==> src/rtl/instruction_fetch_unit_pkg.sv <==
// Shared types and constants for the instruction fetch front end.
// FETCH_HALT_DETECT_EN enables the halt-word fetch FSM.
package instruction_fetch_unit_pkg;

    localparam int          INSTR_W   = 16;
    localparam logic [15:0] PC_INC    = 16'd2;
    localparam logic [15:0] HALT_WORD = 16'hFFFF;

    typedef enum logic [1:0] {
        RUN,
        DRAIN,
        HALTED
    } fetch_state_t;

    typedef struct packed {
        logic [INSTR_W-1:0] instr;
        logic [15:0]        pc;
    } fetch_entry_t;

endpackage

==> src/rtl/instruction_fetch_unit_fetch_queue.sv <==
// Circular prefetch FIFO of fetched {instr, pc} entries.
// Flush empties the queue; the caller never pushes when full without a pop.
module fetch_queue
    import instruction_fetch_unit_pkg::*;
#(
    parameter int DEPTH = 2
) (
    input  logic         clock,
    input  logic         resetn,
    input  logic         push,
    input  logic         pop,
    input  logic         flush,
    input  fetch_entry_t wdata,
    output fetch_entry_t head,
    output logic         empty,
    output logic         full
);

    localparam int PW = (DEPTH > 1) ? $clog2(DEPTH) : 1;

    fetch_entry_t  mem [DEPTH];
    logic [PW-1:0] rd_ptr;
    logic [PW-1:0] wr_ptr;
    logic [PW:0]   count;

    assign head  = mem[rd_ptr];
    assign empty = (count == '0);
    assign full  = (count == (PW+1)'(DEPTH));

    always_ff @(posedge clock) begin
        if (!resetn) begin
            rd_ptr <= '0;
            wr_ptr <= '0;
            count  <= '0;
            for (int i = 0; i < DEPTH; i++) begin
                mem[i] <= '0;
            end
        end else if (flush) begin
            rd_ptr <= '0;
            wr_ptr <= '0;
            count  <= '0;
        end else begin
            if (push) begin
                mem[wr_ptr] <= wdata;
                wr_ptr      <= wr_ptr + 1'b1;
            end
            if (pop) begin
                rd_ptr <= rd_ptr + 1'b1;
            end
            unique case ({push, pop})
                2'b10:   count <= count + 1'b1;
                2'b01:   count <= count - 1'b1;
                default: count <= count;
            endcase
        end
    end

endmodule

==> src/rtl/instruction_fetch_unit.sv <==
// Fetch front end: PC, redirect priority, halt FSM and prefetch queue.
// FETCH_HALT_DETECT_EN enables stopping fetch at the halt word.
module instruction_fetch_unit
    import instruction_fetch_unit_pkg::*;
#(
    parameter int          DEPTH    = 2,
    parameter logic [15:0] RESET_PC = 16'h0000
) (
    input  logic        clock,
    input  logic        resetn,
    output logic [15:0] IMemAddress,
    input  logic [15:0] IMemData,
    input  logic        Redirect,
    input  logic [15:0] RedirectPC,
    output logic [15:0] IR,
    output logic [15:0] IRPC,
    output logic        IRValid,
    input  logic        IRReady,
    output logic        Halted
);

    logic [15:0]  fetch_pc;
    fetch_state_t state;
    fetch_entry_t head;
    fetch_entry_t last_q;
    logic         empty;
    logic         full;
    logic         pop;
    logic         push;
    logic         halt_push;
    logic         unused_redirect_lsb;

    assign unused_redirect_lsb = RedirectPC[0];

    assign IMemAddress = fetch_pc;
    assign IRValid     = !empty;
    assign pop         = IRValid && IRReady;
    assign push        = (state == RUN) && !Redirect && (!full || pop);

    // An empty queue shows the last delivered entry rather than a stale slot.
    assign IR   = empty ? last_q.instr : head.instr;
    assign IRPC = empty ? last_q.pc    : head.pc;

    fetch_queue #(
        .DEPTH (DEPTH)
    ) u_queue (
        .clock  (clock),
        .resetn (resetn),
        .push   (push),
        .pop    (pop),
        .flush  (Redirect),
        .wdata  ('{instr: IMemData, pc: fetch_pc}),
        .head   (head),
        .empty  (empty),
        .full   (full)
    );

    always_ff @(posedge clock) begin
        if (!resetn) begin
            last_q <= '0;
        end else if (!empty) begin
            last_q <= head;
        end
    end

    // The halt push leaves the PC parked on the halt word.
    always_ff @(posedge clock) begin
        if (!resetn) begin
            fetch_pc <= RESET_PC;
        end else if (Redirect) begin
            fetch_pc <= {RedirectPC[15:1], 1'b0};
        end else if (push && !halt_push) begin
            fetch_pc <= fetch_pc + PC_INC;
        end
    end

`ifdef FETCH_HALT_DETECT_EN
    assign halt_push = push && (IMemData == HALT_WORD);
    assign Halted    = (state == HALTED);

    always_ff @(posedge clock) begin
        if (!resetn) begin
            state <= RUN;
        end else if (Redirect) begin
            state <= RUN;
        end else begin
            unique case (state)
                RUN: begin
                    if (halt_push) state <= DRAIN;
                end
                DRAIN: begin
                    if (pop && head.instr == HALT_WORD) state <= HALTED;
                end
                default: state <= state;
            endcase
        end
    end
`else
    assign halt_push = 1'b0;
    assign Halted    = 1'b0;
    assign state     = RUN;
`endif

endmodule

==> config.mk <==
export PLATFORM = asap7
export DESIGN_NAME = instruction_fetch_unit
export DESIGN_NICKNAME = d
export VERILOG_FILES = /design/src/rtl/instruction_fetch_unit_pkg.sv /design/src/rtl/instruction_fetch_unit_fetch_queue.sv /design/src/rtl/instruction_fetch_unit.sv
export SDC_FILE = /design/constraint.sdc
export NUM_CORES = 1
export LEC_CHECK = 0
export BUFFER_PORTS_ARGS = -buffer_cell BUFx2_ASAP7_75t_R
export CAP_MARGIN = 20
export CORE_UTILIZATION = 62
export CORNER = BC
export CTS_CLUSTER_SIZE = 14
export DETAILED_ROUTE_END_ITERATION = 8
export PLACE_DENSITY = 0.84
export SYNTH_ARGS = -nofsm -noshare
export SYNTH_HDL_FRONTEND = slang
export SYNTH_SLANG_ARGS = --single-unit
export TNS_END_PERCENT = 10
==> constraint.sdc <==
# times in ps, capacitances in fF
create_clock -name clock -period 420 [get_ports clock]
set_input_delay 42 -clock clock [delete_from_list [all_inputs] [get_ports clock]]
set_output_delay 42 -clock clock [all_outputs]
set_load 5 [all_outputs]
==> summary.md, run 1 <==
| Metric | Value |
|---|---|
| Status | `finished clean` |
| Hold WC Path Type | `input pin to flop` |
| Crit path capture type | `output port` |
| Leakage | `56.78 nW` |
| Syn Area/Cell | `0.1260 µm²` |
| Cell Area, Synth | `74.72 µm²` |
| Slowest CP cell | `DFFHQNx1` |
| FF-to-FF Start | `u_queue.count[0]$_SDFFE_PP0P_` |
| Total global routing overflow | `0` |
| Slew Viols, Final | `0` |
| First-pass GRT wire length | `2403 µm` |
| Number of global-route vias before repair | `5,151` |
| Clock buffer depth | `2` |
| Required time of the critical path | `378 ps` |
| Routed Antenna Nets | `0` |
| Synth Warn # | `1` |
| Pwr dens | `12,820 mW/mm²` |
| HPWL Detailed | `973.2 µm` |
| Die W | `12.98 µm` |
| Clock Tree Root | `BUFx4` |
| Starting density of the core | `63.43%` |
| I/O pins | `86` |
| 1st-iter DRT viols | `201` |
| Final wirelength | `1494 µm` |
| Period utilization | `93.05%` |
| Hold Crit Endpoint | `IMemAddress[7]$_SDFFE_PN0P_` |
| Sequential cell area fraction in the yosys report | `44.10%` |
| Clock sink total | `113` |
| Yosys cell types | `31` |
| Core box area | `117.8 µm²` |
| Die height | `12.98 µm` |
| Ys flop type | `DFFHQNx1` |
| Seq cells post-synth | `113` |
| Fmax | `2559 MHz` |
| CTS Buf Count | `17` |
| # rows | `40` |
| RePlAce Congestion | `0.5341` |
| Clock skew | `4.263 ps` |
| CTS tree | `built` |
| Die Area | `168.4 µm²` |
| H-tree level count | `4` |
| Design area | `86.30 µm²` |
| Critical path startpoint category | `flop` |
| Most frequent cells in the layout | `112 x DFFHQNx1, 99 x INVx1, 99 x BUFx2, 64 x OA211x2, 63 x AO21x1` |
| Hold path cells | `3` |
| Worst R2R Setup Slack | `133 ps` |
| Share of post-route cells with drive strength above 1 | `38.81%` |
| Largest stage delay on the critical path | `70 ps` |
| Worst hold start | `RedirectPC[7]` |
| NumNets Final | `698` |
| Placed Area | `79.21 µm²` |
| Global Route Usage Sum | `11.04%` |
| Place WS | `99.37 ps` |
| Max FO, Critical Path | `34` |
| Synthesis-to-layout area growth | `15.49%` |
| Clock Latency Late Sink | `61 ps` |
| Largest net degree at the start of global routing | `63` |
| Worst R2R End | `last_q[14]$_SDFFE_PN0N_` |
| Final Hold Vio Count | `0` |
| Fillers | `600` |
| DRC Markers | `0` |
| Max-Cap Viols | `0` |
| Synth async-reset ratio | `0%` |
| Port bufs | `81` |
| Pre-antenna DRT Iters | `4` |
| Worst-Margin Slew | `218.6 ps` |
| Avg Vias per Cell | `7.404` |
| Worst setup margin | `29.19 ps` |
| Post-Syn Instances | `593` |
| WS Path Type | `flop to output port` |
| Hold slack | `4.616 ps` |
| Clk slew on worst S/H paths | `11 ps` |
| Setup TNS | `0 ps` |
| Commonest non-fill, non-tap cell in the layout | `DFFHQNx1` |
| R2r worst-path depth | `5` |
| RSZ-0062 raised after global routing | `no` |
| Arr. time, crit path | `349 ps` |
| Routed via count | `5,590` |
| Maximum VDD drop | `7575 µV` |
| WL per Instance | `1.979 µm` |
| Critical-path cell list | `AND2x2 -> INVx2 -> OA211x2 -> AO21x1 -> BUFx2` |
| ANT cells | `0` |
| Setup violators final | `0` |
| Crit path time final | `390.8 ps` |
| Slew HR | `31.70%` |
-- how the worst max path moves through the flow --
stage,to,slack (ps),depth (start not counted),startpoint
global placement,IRPC[14],101,5,u_queue.count[0]$_SDFFE_PP0P_
finish,IRPC[9],29,5,u_queue.count[0]$_SDFFE_PP0P_
CTS,IRPC[14],34,5,u_queue.count[0]$_SDFFE_PP0P_
detailed placement,IRPC[14],99,5,u_queue.count[0]$_SDFFE_PP0P_
global route,IRPC[9],19,5,u_queue.count[0]$_SDFFE_PP0P_
floorplan,IRPC[15],216,5,u_queue.count[1]$_SDFFE_PP0P_
-- critical path: cells and delay by family (launching register included) --
family          cells  cell delay, ps
buf+inv             2              75
flops               1              70
compound gates      2              68
simple gates        1              56
-- state kept, by name (all words and copies together), names as in the netlist, named ones only --
register	count
u_queue.wr_ptr	1
IMemAddress	15
u_queue.count	2
last_q	31
u_queue.rd_ptr	1
u_queue.mem	62
-- cells by family (layout without fill, tap and decap cells) --
| group | Yosys count | in the layout | share of synthesized area (%) |
|---|---|---|---|
| flip-flops | 113 | 113 | 44.10 |
| AND/OR/NAND/NOR | 135 | 135 | 16.35 |
| XOR/XNOR | 3 | 3 | 0.6439 |
| buffers and inverters | 153 | 233 | 11.38 |
| AO/OA/AOI/OAI | 188 | 188 | 27.47 |
| other | 1 | 3 | 0.05854 |
-- where the power goes --
| part | internal, mW | switching (mW) |
|---|---|---|
| registers | 0.429 | 0.0158 |
| logic | 0.0491 | 0.0668 |
| clock network | 0.367 | 0.179 |
| total | 0.845 | 0.261 |
-- cell type report --
class                      instances  area (µm²)  share of cell area, %
clock buffer                      27       5.482                  6.352
inverter                         100       4.389                  5.085
clock inverter                     5      0.3645                 0.4224
sequential                       113       32.97                  38.20
tap                               80       2.333                  2.703
timing repair buffer             101       7.407                  8.583
tie                                3      0.1312                 0.1521
multi-input combinational        326       33.23                  38.50
-- layer usage --
| metal | routed length [µm] | global-route usage [%] |
|---|---|---|
| M2 | 548 | 25.38 |
| M3 | 714 | 21.30 |
| M4 | 184 | 4.523 |
| M5 | 47 | 3.065 |
| M6 | 0 | 0 |
| M7 | 0 | 0 |
-- cell usage after synthesis (4+ instances only) --
cell type	instances	share of area, %
NOR2x1	8	0.94
OA21x2	5	0.68
AO21x2	7	0.96
OAI22x1	15	2.9
BUFx3	4	0.47
DFFHQNx1	113	44
OR4x1	7	0.96
AO21x1	63	7.4
AO32x1	24	3.7
INVx1	99	5.8
AND4x1	6	0.82
OR2x2	4	0.47
BUFx2	46	4.5
AO221x1	4	0.78
OA211x2	64	10
OR3x1	12	1.4
AND2x2	43	5.0
NAND2x1	32	3.7
AND3x1	18	2.1
-- stage by stage --
stage | instances | total power [mW] | utilization [%]
floorplan | 595 | 0.5475 | -
global placement | 706 | 0.5663 | 67.24
detailed placement | 706 | 0.5680 | 67.24
CTS | 755 | 1.107 | 73.26
global route | 755 | 1.127 | 73.26
finish | 755 | 1.106 | 73.26
-- repair_timing --
item,in CTS,in global routing
resized for setup,0,0
hold endpoints to repair,33,0
setup buffers,0,0
hold buffers,17,0
(Power assumes the default switching activity.)
==> run 2: changes to the inputs <==
- HOLD_SLACK_MARGIN: default -> 10.0
==> run 2 against run 1 <==
Effect of this change: flip-flop and latch count did not move; worst setup slack got worse by 2.7 ps; routed wire length rose by 2.4%; critical path depth did not move; highest routed layer unchanged; largest cell class unchanged; sequential power barely moved; first-iteration DRC count fell by 3.5%; register-to-register slack got worse by 3 ps.
==> summary.md, run 2 (synthesized netlist as in run 1, its figures left out) <==
| Metric | Value |
|---|---|
| Commonest non-fill, non-tap cell in the layout | `BUFx2` |
| RSZ-0062 raised after global routing | `no` |
| M4 wire len | `178 µm` |
| RePlAce Congestion | `0.5341` |
| Pwr Total | `1.113 mW` |
| Final Hold Vio Count | `0` |
| Flip-flop and latch area | `32.97 µm²` |
| Clock buffer depth | `2` |
| Status | `finished clean` |
| Clock Tree Root | `BUFx4` |
| Setup violators final | `0` |
| Clock Latency Late Sink | `60 ps` |
| Avg Vias per Cell | `7.302` |
| HPWL Detailed | `973.2 µm` |
| Die height | `12.98 µm` |
| M3 wire length | `743 µm` |
| Fillers | `561` |
| Final wirelength | `1530 µm` |
| Fmax | `2541 MHz` |
| Slew Viols, Final | `0` |
| CTS tree | `built` |
| Starting density of the core | `63.43%` |
| Die Area | `168.4 µm²` |
| Period utilization | `93.69%` |
| WL M2 | `558 µm` |
| Post-cts resize count | `0` |
| CP bufs+invs | `2` |
| CTS Buf Count | `17` |
| Number of global-route vias before repair | `5,273` |
| Clock skew | `3.832 ps` |
| Routed via count | `5,761` |
| Hold WC Path Type | `input pin to flop` |
| Share of post-route cells with drive strength above 1 | `41.75%` |
| Max FO, Critical Path | `34` |
| H-tree level count | `4` |
| Largest net degree at the start of global routing | `63` |
| Multi-input gate area | `33.23 µm²` |
| Clk slew on worst S/H paths | `11 ps` |
| Pre-antenna DRT Iters | `4` |
| DRC Markers | `0` |
| Critical-path cell list | `AND2x2 -> INVx2 -> OA211x2 -> AO21x1 -> BUFx2` |
| Most frequent cells in the layout | `133 x BUFx2, 112 x DFFHQNx1, 99 x INVx1, 64 x OA211x2, 63 x AO21x1` |
| Slowest CP cell | `DFFHQNx1` |
| Hold slack | `12.40 ps` |
| Layout Cells excl Fill | `789` |
| Required time of the critical path | `378 ps` |
| Largest stage delay on the critical path | `70 ps` |
| Arr. time, crit path | `351 ps` |
| Leakage | `58.25 nW` |
| Maximum VDD drop | `7568 µV` |
| I/O pins | `86` |
| Slew HR | `34.24%` |
| Port bufs | `81` |
| First-pass GRT wire length | `2460 µm` |
| NumNets Final | `732` |
| # rows | `40` |
| Die W | `12.98 µm` |
| Largest reg by FF count | `u_queue.mem` |
| 1st-iter DRT viols | `194` |
| Core box area | `117.8 µm²` |
| Clock sink total | `113` |
| WL per Instance | `1.939 µm` |
| Max FFs per register | `62` |
| Placed Cells incl. Taps | `706` |
| Worst-Margin Slew | `210.4 ps` |
| ANT cells | `0` |
| Crit path time final | `393.5 ps` |
| Delay-heaviest family, CP | `buffers and inverters` |
| Synthesis-to-layout area growth | `18.81%` |
| Hold_buf cts | `38` |
| Total global routing overflow | `0` |
| Number of setup buffers added after CTS | `0` |
| Global Route Usage Sum | `11.28%` |
| WS Path Type | `flop to output port` |
| Crit path capture type | `output port` |
| Max-Cap Viols | `0` |
| Pwr dens | `12,530 mW/mm²` |
| Setup TNS | `0 ps` |
| Critical path startpoint category | `flop` |
| Routed Antenna Nets | `0` |
[run 2: cell types whose count changed in the layout (fill, tap and decap cells not counted)]
| cell | change |
|---|---|
| BUFx2 | +34 |
[run 2: worst min-delay path, stage by stage]
cell and delay [ps]:
BUFx2 11, BUFx2 13, AO32x1 17
[run 2: metrics by stage]
| step | setup slack (ps) | cell area [µm²] | util, % |
|---|---|---|---|
| final | 26.51 | 88.78 | 75.36 |
| after global routing | 19.29 | 88.78 | 75.36 |
| after CTS | 33.52 | 87.83 | 74.55 |
| after detailed placement | 99.37 | 79.21 | 67.24 |
| after global placement | 101.2 | 79.21 | 67.24 |
| after floorplan | 215.5 | 74.81 | - |
[run 2: area by class of cell]
cell class	instances	area share [%]
Multi-Input combinational cell	326	37.43
Sequential cell	113	37.13
Clock buffer	27	6.175
Inverter	100	4.943
Clock inverter	5	0.4106
Timing Repair Buffer	135	11.13
Tap cell	80	2.628
Tie cell	3	0.1478
[run 2: power by group]
| group | internal [mW] | leakage, nW | switching (mW) |
|---|---|---|---|
| Clock | 0.366 | 5.44 | 0.178 |
| Sequential | 0.429 | 18.5 | 0.0159 |
| Combinational | 0.0543 | 34.3 | 0.0686 |
[run 2: final timing paths]
check	endpoint	slack (ps)	from	depth (start not counted)
max	IRPC[9]	27	u_queue.count[0]$_SDFFE_PP0P_	5
min	u_queue.mem[0][23]$_SDFFCE_PN0P_	12	IMemData[7]	3
max reg2reg	last_q[9]$_SDFFE_PN0N_	130	u_queue.count[0]$_SDFFE_PP0P_	5
min reg2reg	u_queue.mem[0][1]$_SDFFCE_PN0P_	36	IMemAddress[1]$_SDFFE_PN0P_	1
[run 2: layer usage]
layer	share of wire (%)	global-route usage, %
M6	0	0
M7	0	0
M2	36	25.66
M3	49	22.03
M4	12	4.307
M5	3.2	3.411
==> run 3: changes to the inputs <==
- CORE_MARGIN: default -> 2
==> run 3 against run 2 <==
Effect of this change: non-clock buffer count decreased by 4; sequential power about the same; via count decreased by 0.19%; largest cell class unchanged; power increased by 2.3%; combinational power about the same; register-to-register slack improved by 9 ps; count of clock-buffer cells in the layout increased by 2; cell count decreased by 0.51%; critical endpoint is now IRPC[11]; first-iteration DRC count decreased by 10%; clock skew increased by 0.60 ps; design area about the same.
==> summary.md, run 3 (synthesized netlist as in run 1, its figures left out) <==
| Metric | Value |
|---|---|
| Pre-antenna DRT Iters | `4` |
| Slew HR | `29.11%` |
| Cell-internal power | `0.8773 mW` |
| Setup TNS | `0 ps` |
| Status | `finished clean` |
| 1st-iter DRT viols | `174` |
| Global Route Usage Sum | `8.593%` |
| Port bufs | `81` |
| Clock Latency Late Sink | `61 ps` |
| Critical path startpoint category | `flop` |
| Multi-input gate area | `33.23 µm²` |
| RSZ-0062 raised after global routing | `no` |
| HPWL Detailed | `1056 µm` |
| CTS tree | `built` |
| Final wirelength | `1613 µm` |
| Core box area | `117.8 µm²` |
| Worst-Margin Slew | `226.9 ps` |
| First-pass GRT wire length | `2567 µm` |
| Most frequent cells in the layout | `130 x BUFx2, 112 x DFFHQNx1, 99 x INVx1, 64 x OA211x2, 63 x AO21x1` |
| Crit path capture type | `output port` |
| Clk slew on worst S/H paths | `10 ps` |
| Largest net degree at the start of global routing | `93` |
| Avg Vias per Cell | `7.325` |
| Largest reg by FF count | `u_queue.mem` |
| Fmax | `2597 MHz` |
| WL per Instance | `2.055 µm` |
| Commonest non-fill, non-tap cell in the layout | `BUFx2` |
| CTS Buf Count | `17` |
| Routed via count | `5,750` |
| ANT cells | `0` |
| WS Path Type | `flop to output port` |
| Fillers | `565` |
| Pwr Total | `1.139 mW` |
| Sw frac | `22.96%` |
| Die height | `14.98 µm` |
| Starting density of the core | `63.43%` |
| Share of post-route cells with drive strength above 1 | `41.42%` |
| Period utilization | `91.69%` |
| I/O pins | `86` |
| # rows | `40` |
| Clock skew | `4.435 ps` |
| Post-cts resize count | `0` |
| Pwr dens | `12,820 mW/mm²` |
| Max FO, Critical Path | `34` |
| Clock share of power | `50.2%` |
| Final Hold Vio Count | `0` |
| Hold slack | `12.75 ps` |
| Die W | `14.98 µm` |
| Number of global-route vias before repair | `5,267` |
| Comb pwr share | `10.8%` |
| Number of setup buffers added after CTS | `0` |
| Hold_buf cts | `40` |
| DRC Markers | `0` |
| H-tree level count | `4` |
| RePlAce Congestion | `0.5576` |
| Clock buffer depth | `2` |
| Total global routing overflow | `0` |
| Psw | `0.2614 mW` |
| Hold WC Path Type | `input pin to flop` |
| Setup violators final | `0` |
| Required time of the critical path | `378 ps` |
| Clock sink total | `113` |
| Max FFs per register | `62` |
| Slew Viols, Final | `0` |
| Max-Cap Viols | `0` |
| Sequential Power Share | `39.0%` |
| Placed Area | `79.21 µm²` |
| Maximum VDD drop | `6557 µV` |
| Routed Antenna Nets | `0` |
| NumNets Final | `728` |
| Synthesis-to-layout area growth | `18.83%` |
| Die Area | `224.3 µm²` |
| Flip-flop and latch area | `32.97 µm²` |
| Arr. time, crit path | `343 ps` |
| Crit path time final | `385.1 ps` |
| Clock Tree Root | `BUFx4` |
| Design area | `88.79 µm²` |
| Leakage | `58.43 nW` |
-- run 3: cell count changes in the layout (fill, tap and decap cells not counted), sizes merged --
cell	change
INV	-2
BUF	-2
-- run 3: routing by layer --
metal,GRT usage (%),wire length (µm)
M2,18.57,550
M3,16.87,774
M4,3.843,221
M5,2.691,66
M6,0,0
M7,0,0
-- run 3: power groups by stage --
| stage | Clock, mW | Sequential [mW] | Combinational, mW |
|---|---|---|---|
| after floorplan | 0 | 0.451 | 0.0968 |
| after global placement | 0 | 0.456 | 0.111 |
| after detailed placement | 0 | 0.456 | 0.113 |
| after CTS | 0.572 | 0.445 | 0.121 |
| after global routing | 0.587 | 0.445 | 0.128 |
| final | 0.571 | 0.445 | 0.123 |
-- run 3: final cells by class --
class / count / share of cell area, %
multi-input cells: 326 / 37.42
well taps: 80 / 2.627
clock inverters: 3 / 0.2791
repair buffers: 131 / 10.80
tie cells: 3 / 0.1478
inverters: 100 / 4.943
clock buffers: 29 / 6.650
flip-flops and latches: 113 / 37.13
-- run 3: worst max-delay path, cell delays in order, from the launching register on --
cell      delay, ps
DFFHQNx1         68
AND2x2           60
INVx2            54
OA211x2          49
AO21x1           19
BUFx2            21
-- run 3: worst paths after layout --
kind	startpoint	end	slack (ps)	cells after the start
worst max-delay path	u_queue.count[0]$_SDFFE_PP0P_	IRPC[11]	35	5
worst min-delay path	RedirectPC[12]	IMemAddress[12]$_SDFFE_PN0P_	13	3
worst max register to register	u_queue.count[0]$_SDFFE_PP0P_	last_q[11]$_SDFFE_PN0N_	139	5
worst min register to register	IMemAddress[1]$_SDFFE_PN0P_	u_queue.mem[0][1]$_SDFFCE_PN0P_	36	1
-- run 3: per-stage QoR --
stage	setup slack, ps	std cells	utilization, %
floorplan	215.5	595	-
finish	34.91	785	75.37
global route	23.14	785	75.37
CTS	38.32	778	74.94
global placement	104.5	706	67.24
detailed placement	102.2	706	67.24
